**src/rtl/varint_field_serializer.sv**
```systemverilog
// varint_field_serializer
//
// Serializes one object-buffer table entry at a time into protobuf wire
// format. A scalar entry reads its 64-bit value from memory at base+offset.
// It then emits the key (tag) varint followed by the value varint, one byte
// per cycle. A nested entry emits only its key, with wire type 2. A
// field_id of 0 is the end marker and produces no bytes.
//
// Ports:
//   clk, reset           clock; synchronous active-low reset
//   entry, entry_valid   table entry; packed as {nested, offset, field_id}
//   cpp_base_addr        base address of the current C++ object
//   ser_ready            high only while idle (entry is captured then)
//   ser_done             one-cycle pulse after an entry is fully serialized
//   mem_req_*            read request (valid/ready) with address
//   mem_resp_*           read response (valid only, no backpressure)
//   out_byte*, out_last  serialized byte stream (valid/ready)
//   dbg_state            current FSM state
//
// Handshakes: a transfer happens on a posedge where valid & ready are both
// high. A valid source holds its payload stable until the transfer happens.
// mem_resp_valid is a one-sided strobe that is honoured only while waiting.
module varint_field_serializer #(
  parameter int ADDR_W     = 64,
  parameter int DATA_W     = 64,
  parameter int FIELD_ID_W = 29,
  parameter int OFFSET_W   = 32,
  parameter int ENTRY_W    = FIELD_ID_W + OFFSET_W + 1
) (
  input  logic              clk,
  input  logic              reset,
  input  logic [ENTRY_W-1:0] entry,
  input  logic              entry_valid,
  input  logic [ADDR_W-1:0] cpp_base_addr,
  output logic              ser_ready,
  output logic              ser_done,
  output logic              mem_req_valid,
  output logic [ADDR_W-1:0] mem_req_addr,
  input  logic              mem_req_ready,
  input  logic              mem_resp_valid,
  input  logic [DATA_W-1:0] mem_resp_data,
  output logic [7:0]        out_byte,
  output logic              out_byte_valid,
  input  logic              out_byte_ready,
  output logic              out_last,
  output logic [2:0]        dbg_state
);

  localparam int TAG_W = FIELD_ID_W + 3;

  typedef enum logic [2:0] {
    S_IDLE = 3'd0,
    S_REQ  = 3'd1,
    S_WAIT = 3'd2,
    S_TAG  = 3'd3,
    S_VAL  = 3'd4,
    S_DONE = 3'd5
  } state_t;

  state_t              state_q, state_d;
  logic                nested_q, nested_d;
  logic [ADDR_W-1:0]   addr_q, addr_d;
  logic [DATA_W-1:0]   sh_q, sh_d;   // varint shift register (tag, then value)
  logic [DATA_W-1:0]   val_q, val_d; // field value, parked while the tag is sent

  logic [FIELD_ID_W-1:0] e_fid;
  logic [OFFSET_W-1:0]   e_off;
  logic                  e_nested;
  logic [2:0]            wire_type;
  logic                  last_grp;
  logic                  byte_xfer;

  assign e_fid     = entry[FIELD_ID_W-1:0];
  assign e_off     = entry[FIELD_ID_W +: OFFSET_W];
  assign e_nested  = entry[ENTRY_W-1];
  assign wire_type = e_nested ? 3'd2 : 3'd0;

  // The current group is the last one when nothing nonzero remains above it.
  assign last_grp  = ~|sh_q[DATA_W-1:7];
  assign byte_xfer = out_byte_valid & out_byte_ready;

  always_comb begin
    state_d  = state_q;
    nested_d = nested_q;
    addr_d   = addr_q;
    sh_d     = sh_q;
    val_d    = val_q;
    case (state_q)
      S_IDLE: begin
        if (entry_valid) begin
          nested_d = e_nested;
          // The address wraps modulo 2^ADDR_W.
          addr_d   = cpp_base_addr + {{(ADDR_W-OFFSET_W){1'b0}}, e_off};
          // The tag is loaded now so that it is ready whenever TAG begins.
          sh_d     = {{(DATA_W-TAG_W){1'b0}}, e_fid, wire_type};
          if (e_fid == '0) begin
            sh_d    = '0;
            state_d = S_DONE;
          end else if (e_nested) begin
            state_d = S_TAG;
          end else begin
            state_d = S_REQ;
          end
        end
      end
      S_REQ: begin
        if (mem_req_ready) state_d = S_WAIT;
      end
      S_WAIT: begin
        if (mem_resp_valid) begin
          val_d   = mem_resp_data;
          state_d = S_TAG;
        end
      end
      S_TAG: begin
        if (byte_xfer) begin
          sh_d = sh_q >> 7;
          if (last_grp) begin
            if (nested_q) begin
              state_d = S_DONE;
            end else begin
              sh_d    = val_q;
              state_d = S_VAL;
            end
          end
        end
      end
      S_VAL: begin
        if (byte_xfer) begin
          sh_d = sh_q >> 7;
          if (last_grp) state_d = S_DONE;
        end
      end
      S_DONE: begin
        state_d = S_IDLE;
      end
      default: begin
        state_d = S_IDLE;
      end
    endcase
  end

  always_ff @(posedge clk) begin
    if (!reset) begin
      state_q  <= S_IDLE;
      nested_q <= 1'b0;
      addr_q   <= '0;
      sh_q     <= '0;
      val_q    <= '0;
    end else begin
      state_q  <= state_d;
      nested_q <= nested_d;
      addr_q   <= addr_d;
      sh_q     <= sh_d;
      val_q    <= val_d;
    end
  end

  assign ser_ready      = (state_q == S_IDLE);
  assign ser_done       = (state_q == S_DONE);
  assign mem_req_valid  = (state_q == S_REQ);
  assign mem_req_addr   = addr_q;
  assign out_byte_valid = (state_q == S_TAG) || (state_q == S_VAL);
  assign out_byte       = out_byte_valid ? {~last_grp, sh_q[6:0]} : 8'h00;
  // The final byte of the field is the last value byte for scalar entries,
  // and the last tag byte for nested entries.
  assign out_last       = out_byte_valid && last_grp &&
                          ((state_q == S_VAL) || nested_q);
  assign dbg_state      = state_q;

endmodule

```
**config.mk**
```make
export PLATFORM = ihp-sg13g2
export DESIGN_NAME = varint_field_serializer
export DESIGN_NICKNAME = d
export VERILOG_FILES = /design/src/rtl/varint_field_serializer.sv
export SDC_FILE = /design/constraint.sdc
export NUM_CORES = 1
export LEC_CHECK = 0
export BUFFER_PORTS_ARGS = -buffer_cell sg13g2_buf_4
export CAP_MARGIN = 20
export CORE_MARGIN = 20
export CORE_UTILIZATION = 46
export CTS_CLUSTER_SIZE = 8
export DETAILED_ROUTE_END_ITERATION = 12
export PLACE_DENSITY_LB_ADDON = 0.15
export SLEW_MARGIN = 25
export SYNTH_ARGS = -nofsm -noshare
export SYNTH_HDL_FRONTEND = slang
export SYNTH_SLANG_ARGS = --single-unit
```
**constraint.sdc**
```tcl
create_clock -name clk -period 2.6 [get_ports clk]
set_clock_uncertainty 0.15 [all_clocks]
set_input_delay 0.13 -clock clk [delete_from_list [all_inputs] [get_ports clk]]
set_output_delay 0.13 -clock clk [all_outputs]
set_load 0.1 [all_outputs]
```
==> results.py, run 1 <==
metrics = {
    "power_and_ir_drop": {
        "power_leakage_nw": 1060,
        "powerDensity_nw_per_um2": 403,
        "design_power_total_mw": 12.6,
        "vdd_drop_max_v": 0.0169,
    },
    "yosys": {
        "yosys.area.top_type": "dfrbpq_1",
        "synth_commonest_cells": "dfrbpq_1, a21oi_1, nor2_1, nand2_1, buf_1",
        "synth_warnings": 1,
        "synth_area_um2": 20700,
        "post-synth-top-area-fraction_pct": 46.3,
        "synth.lib_cells_used.distinct": 34,
        "synth.most_common_cell": "dfrbpq_1",
        "dominantRegCellSynth": "dfrbpq_1",
        "synth_seq_area_share_pct": 46.3,
        "netlist_instances": 1383,
        "ffs_latches_synth": 196,
        "synthesis.area_per_instance_um2": 15.0,
        "synthTopCellsByArea": "dfrbpq_1, a21oi_1, nor2_1, nand2_1, a221oi_1",
    },
    "placed_design": {
        "place_congestion": 0.584,
        "port_buffers": 275,
        "preCtsSetupSlack_ns": 0.216,
        "dp_hpwl_um": 40700,
        "dpl-instance-area_um2": 26300,
    },
    "clock_network": {
        "clkTransAtPathRegs_ns": 0.03,
        "clock_path_buffers": 3,
        "worst_skew_pair.late_latency_ns": 0.38,
        "cts_sinks": 196,
        "tritoncts": "done",
        "numCtsBuffers": 49,
        "cts_root_buffer": "buf_8",
        "cts.htree.levels": 5,
    },
    "timing": {
        "finalSetupViolations": 0,
        "post_route_setup_tns_ns": 0,
        "relSlewSlack_pct": 85.1,
        "max_fanout_violation_count": 1,
        "setup_repair_after_global_routing_missed_its_margin": "yes",
        "timing_max_transition_violations_final": 0,
        "hold_violations": 0,
        "layout_setup_ws_ns": 0.0311,
        "min_period_over_period_pct": 98.8,
        "max_slew.worst_pin.slew_ns": 0.374,
        "layout_min_cycle_time_ns": 2.57,
        "clock.fmax_mhz": 389,
    },
    "run_status": {
        "status": "complete, but fails checks",
        "violations": "fanout limit",
    },
    "setup_path": {
        "cp_slowest_stage_delay_ns": 0.40,
        "critical-path-top-delay-family": "buffers and inverters",
        "timing.critical_path.arrival_ns": 2.67,
        "cp_common_cell": "dlygate4sd3_1",
        "reg2reg_depth": 10,
        "r2r_end": "mem_req_addr[62]$_SDFFE_PN0P_",
        "setup.worst_path.start_class": "input port",
        "timing.critical_path.required_ns": 2.70,
        "worstPathBufferInverterCount": 6,
        "reg2reg_setup_slack_ns": 0.22,
        "reg2reg_from": "dbg_state[1]$_SDFFE_PN0P_",
        "crit_chain": "buf_4, dlygate4sd3_1, xnor2_1, nand2b_1, nor3_1, nand3_1, inv_1, o21ai_1, a21oi_2, a221oi_1, buf_2, nor4_2, a21oi_1, dlygate4sd3_1, nor3_1, dlygate4sd3_1",
        "endpoint_kind": "flop",
        "crit_path_top_delay_cell": "dlygate4sd3_1",
        "worst-setup-path-type": "input port to flop",
        "critical_path.max_fanout": 5,
    },
    "floorplanning": {
        "coreArea_um2": 44100,
        "taps": 0,
        "floorplan.rows": 55,
        "floorplan.die.width_um": 252,
        "ios": 276,
        "floorplan.initialDensity_pct": 47.0,
        "die_height_um": 252,
        "die-area_um2": 63700,
    },
    "route": {
        "firstDrtPassIters": 4,
        "drcViolationCount": 0,
        "post_drt_via_cell_ratio": 5.54,
        "dr.first_iter.drc_count": 729,
        "detail_route.wl_per_cell_um": 24.8,
        "drt-total-wl_um": 53300,
        "via_count": 11900,
        "remaining_antenna_violation_count_after_routing": 0,
    },
    "min_path": {
        "whs_path_depth": 6,
        "min_to": "mem_req_addr[7]$_SDFFE_PN0P_",
        "holdCritPathClass": "input port to flop",
        "worst_hold_startpoint": "cpp_base_addr[6]",
    },
    "global_route": {
        "wire_length_of_the_first_global_routing_pass_um": 82900,
        "remaining_global_route_overflow": 0,
        "antenna_violations_before_repair": 0,
        "pin_count_of_the_biggest_net_entering_global_routing": 17,
        "grt_pass1_vias": 12300,
        "global_route.usage.total_pct": 11.0,
    },
    "cells_and_area": {
        "stdcell_area_um2": 31300,
        "area_delta_synth_final_pct": 50.9,
        "n_fill_cell": 2026,
        "num-nets-final": 2341,
        "inserted_diodes": 0,
        "post_route_cells_drive_above_1_share_pct": 16.3,
        "final_core_utilization_pct": 71.0,
    },
    "flow_run": {
        "maxCapViolCount": 0,
    },
}
[worst max path at each step]
stage / startpoint / end / cells after the start
6_report: cpp_base_addr[19] / mem_req_addr[62]$_SDFFE_PN0P_ / 16
5_1_grt: cpp_base_addr[19] / mem_req_addr[62]$_SDFFE_PN0P_ / 16
4_1_cts: cpp_base_addr[19] / mem_req_addr[62]$_SDFFE_PN0P_ / 16
3_5_place_dp: entry[36] / mem_req_addr[60]$_SDFFE_PN0P_ / 14
3_3_place_gp: entry[36] / mem_req_addr[60]$_SDFFE_PN0P_ / 14
2_1_floorplan: dbg_state[2]$_SDFFE_PN0P_ / out_byte[0] / 8
[through the flow]
| step | cells | hold WS, ns |
|---|---|---|
| after global routing | 2147 | 0.0249 |
| final | 2147 | 0.0368 |
| after detailed placement | 1879 | 0.141 |
| after CTS | 2143 | 0.00302 |
| after global placement | 1879 | 0.136 |
| after floorplan | 1578 | 0.0858 |
[layout by cell type, fill, tap and decap left out, types with 7 or more instances in the layout]
cell type,instances
inv_1,38
tiehi,196
or3_1,7
nor3_1,58
buf_16,16
a221oi_1,68
and2_1,49
dfrbpq_1,196
nand2b_1,78
buf_4,275
nand2_1,142
a21o_1,16
nand3_1,38
xor2_1,40
buf_1,123
nand4_1,15
xnor2_1,45
o21ai_1,71
or2_1,12
dlygate4sd3_1,211
nor2_1,162
a22oi_1,8
buf_2,12
a21oi_1,174
nor2b_1,7
nor4_1,25
buf_8,34
and4_1,7
[state kept, by name (all words and copies together) (netlist names)]
| signal | flops |
|---|---|
| mem_req_addr | 64 |
| sh_q | 64 |
| nested_q | 1 |
| dbg_state | 3 |
| val_q | 64 |
[power breakdown]
part	internal [mW]	switching (mW)
clock network	1.83	0.949
registers	5.05	0.335
logic	1.61	2.83
total	8.49	4.11
[what timing repair did]
action,CTS,global route
hold endpoints to repair,160,0
hold buffers,211,0
endpoints found under the setup margin,0,10
setup buffers,0,4
resized for setup,0,2
[tightest hold or removal path, delay by kind of cell]
kind | cells | cell delay, ns
AO/OA/AOI/OAI | 2 | 0.12
AND/OR/NAND/NOR | 2 | 0.11
XOR/XNOR | 1 | 0.08
buffers and inverters | 1 | 0.07
[logic make-up (layout without fill, tap and decap cells)]
group | after synthesis | in the layout | synth area share, %
simple gates | 618 | 618 | 25.5
compound gates | 343 | 343 | 17.3
flops | 196 | 196 | 46.3
buf+inv | 140 | 709 | 4.99
xor+xnor | 85 | 85 | 5.95
other cells | 1 | 196 | 0.0350
[per-layer routing]
layer / wire [um] / share of wire [%] / GRT usage (%)
Metal5: 0 / 0 / 0
Metal4: 1540 / 2.9 / 0.142
Metal3: 21900 / 41 / 16.0
Metal2: 29800 / 56 / 29.1
[cell type report]
type	count	area (um2)	area share (%)
Inverter	34	185	0.591
Sequential cell	196	9600	30.7
Clock inverter	4	21.8	0.0695
Tie cell	196	1420	4.54
Clock buffer	49	1500	4.80
Multi-Input combinational cell	1046	10100	32.3
Timing Repair Buffer	622	8460	27.0
No activity file was read; power rests on OpenSTA's default activity.
==> run 2, diff against run 1 <==
CORE_MARGIN = unset   (was 20)
==> results.py, run 2 (synthesized netlist as in run 1, its figures left out) <==
metrics = {
    "floorplanning": {
        "floorplan.die.width_um": 247,
        "floorplan.initialDensity_pct": 47.1,
        "die-area_um2": 61200,
        "coreArea_um2": 44000,
        "die_height_um": 247,
        "taps": 0,
        "floorplan.rows": 55,
        "ios": 276,
    },
    "clock_network": {
        "clock_path_buffers": 3,
        "worst_skew_pair.late_latency_ns": 0.37,
        "cts_sinks": 196,
        "cts_root_buffer": "buf_8",
        "cts.htree.levels": 5,
        "numCtsBuffers": 49,
        "tritoncts": "done",
        "clkTransAtPathRegs_ns": 0.03,
    },
    "cells_and_area": {
        "area_delta_synth_final_pct": 50.5,
        "n_fill_cell": 2027,
        "final-seq-area_um2": 9600,
        "post_route_cells_drive_above_1_share_pct": 16.2,
        "mostFrequentLayoutCell": "buf_4",
        "combined_area_of_the_multi_input_logic_cells_um2": 10100,
        "num-nets-final": 2339,
        "post_layout_instance_count_excluding_filler_cells": 2145,
        "inserted_diodes": 0,
        "leading_cell_types_in_the_layout_fill_and_taps_excluded": "buf_4, dlygate4sd3_1, dfrbpq_1, tiehi, a21oi_1",
    },
    "setup_path": {
        "critical_path.max_fanout": 6,
        "worst-setup-path-type": "input port to flop",
        "reg2reg_setup_slack_ns": 0.36,
        "r2r_end": "sh_q[36]$_SDFFE_PN0P_",
        "setup.worst_path.start_class": "input port",
        "timing.critical_path.arrival_ns": 2.60,
        "reg2reg_from": "sh_q[22]$_SDFFE_PN0P_",
        "endpoint_kind": "flop",
        "timing.critical_path.required_ns": 2.69,
        "reg2reg_depth": 10,
    },
    "timing": {
        "timing.hold.ws_ns": 0.0142,
        "max_fanout_violation_count": 1,
        "layout_min_cycle_time_ns": 2.51,
        "finalSetupViolations": 0,
        "layout_setup_ws_ns": 0.0920,
        "min_period_over_period_pct": 96.5,
        "hold_violations": 0,
        "timing_max_transition_violations_final": 0,
        "clock.fmax_mhz": 399,
        "relSlewSlack_pct": 85.2,
        "max_slew.worst_pin.slew_ns": 0.370,
    },
    "route": {
        "drt-total-wl_um": 53000,
        "via_count": 12000,
        "total_length_of_routed_metal4_wires_um": 1690,
        "dr.first_iter.drc_count": 769,
        "metal3_length_um": 21800,
        "wl_metal2_um": 29400,
        "drcViolationCount": 0,
        "firstDrtPassIters": 5,
        "remaining_antenna_violation_count_after_routing": 0,
        "detail_route.wl_per_cell_um": 24.7,
        "post_drt_via_cell_ratio": 5.57,
    },
    "power_and_ir_drop": {
        "combPwrFrac_pct": 35.1,
        "design_power_total_mw": 12.6,
        "netSwitchingPower_mw": 4.10,
        "netSwitchingFraction_pct": 32.7,
        "cell_internal_pwr_mw": 8.45,
        "power_leakage_nw": 1050,
        "p_seq_share_pct": 42.9,
        "clock_power_share_pct": 22.1,
        "powerDensity_nw_per_um2": 402,
        "vdd_drop_max_v": 0.0102,
    },
    "placed_design": {
        "dp_hpwl_um": 40300,
        "preCtsSetupSlack_ns": 0.183,
        "placed_cells": 1880,
        "place_congestion": 0.575,
        "port_buffers": 275,
    },
    "global_route": {
        "wire_length_of_the_first_global_routing_pass_um": 81800,
        "antenna_violations_before_repair": 0,
        "pin_count_of_the_biggest_net_entering_global_routing": 17,
        "grt_pass1_vias": 12200,
        "remaining_global_route_overflow": 0,
        "global_route.usage.total_pct": 11.2,
    },
    "flow_run": {
        "maxCapViolCount": 0,
    },
    "min_path": {
        "worst_hold_startpoint": "cpp_base_addr[19]",
        "min_to": "mem_req_addr[19]$_SDFFE_PN0P_",
        "whs_path_depth": 6,
        "holdCritPathClass": "input port to flop",
    },
    "run_status": {
        "violations": "fanout limit",
        "status": "complete, but fails checks",
    },
}
-- run 2: cell types whose count changed in the layout (fill, tap and decap cells not counted), sizes merged --
cell	change
buf	+8
dlygate4sd2	+3
dlygate4sd3	-13
-- run 2: final cells by class --
class / instances / share of cell area (%)
inverter: 34 / 0.593
timing repair buffer: 620 / 26.8
multi-input combinational: 1046 / 32.4
tie: 196 / 4.56
clock buffer: 49 / 4.82
clock inverter: 4 / 0.0698
sequential: 196 / 30.8
-- run 2: through the flow --
step / instance area [um2] / setup TNS (ns) / util (%)
detailed placement: 26300 / 0 / 59.7
global route: 31200 / -0.00221 / 70.9
global placement: 26300 / 0 / 59.7
CTS: 31100 / 0 / 70.7
floorplan: 22200 / 0 / -
finish: 31200 / 0 / 70.9
-- run 2: worst max-delay path, stage by stage --
cell,delay (ns)
dlygate4sd3_1,0.36
buf_4,0.09
or2_1,0.10
and4_1,0.10
nor3_1,0.17
o21ai_1,0.14
o21ai_1,0.11
buf_2,0.11
a21oi_2,0.06
a221oi_1,0.26
buf_2,0.18
or2_1,0.15
nor2_1,0.06
xnor2_1,0.08
dlygate4sd3_1,0.39
a21oi_1,0.09
-- run 2: worst max-delay path by stage --
stage	startpoint	end	depth (start not counted)
after global placement	entry[36]	mem_req_addr[60]$_SDFFE_PN0P_	14
after detailed placement	entry[36]	mem_req_addr[55]$_SDFFE_PN0P_	14
after CTS	cpp_base_addr[16]	mem_req_addr[36]$_SDFFE_PN0P_	16
after global routing	cpp_base_addr[37]	mem_req_addr[53]$_SDFFE_PN0P_	13
after floorplan	dbg_state[2]$_SDFFE_PN0P_	out_byte[0]	8
final	cpp_base_addr[5]	mem_req_addr[58]$_SDFFE_PN0P_	16
-- run 2: metal layers --
| metal | GRT usage, % | vias up | share of wire [%] |
|---|---|---|---|
| Metal1 | - | 6282 | - |
| Metal2 | 29.7 | 5418 | 56 |
| Metal3 | 16.5 | 247 | 41 |
| Metal4 | 0.291 | 6 | 3.2 |
| Metal5 | 0 | - | 0.026 |
-- run 2: power groups by stage --
stage,registers (mW),logic [mW],clock network [mW]
5_1_grt,5.44,4.74,2.93
2_1_floorplan,6.25,1.92,0
3_5_place_dp,5.42,4.12,0
3_3_place_gp,5.41,4.06,0
6_report,5.38,4.40,2.77
4_1_cts,5.39,4.37,2.80
-- run 2: timing repair --
item	4_1_cts	5_1_grt
hold buffers	202	0
gates resized for setup	0	11
setup buffers	0	13
endpoints found under the hold margin	160	0
endpoints found under the setup margin	0	16
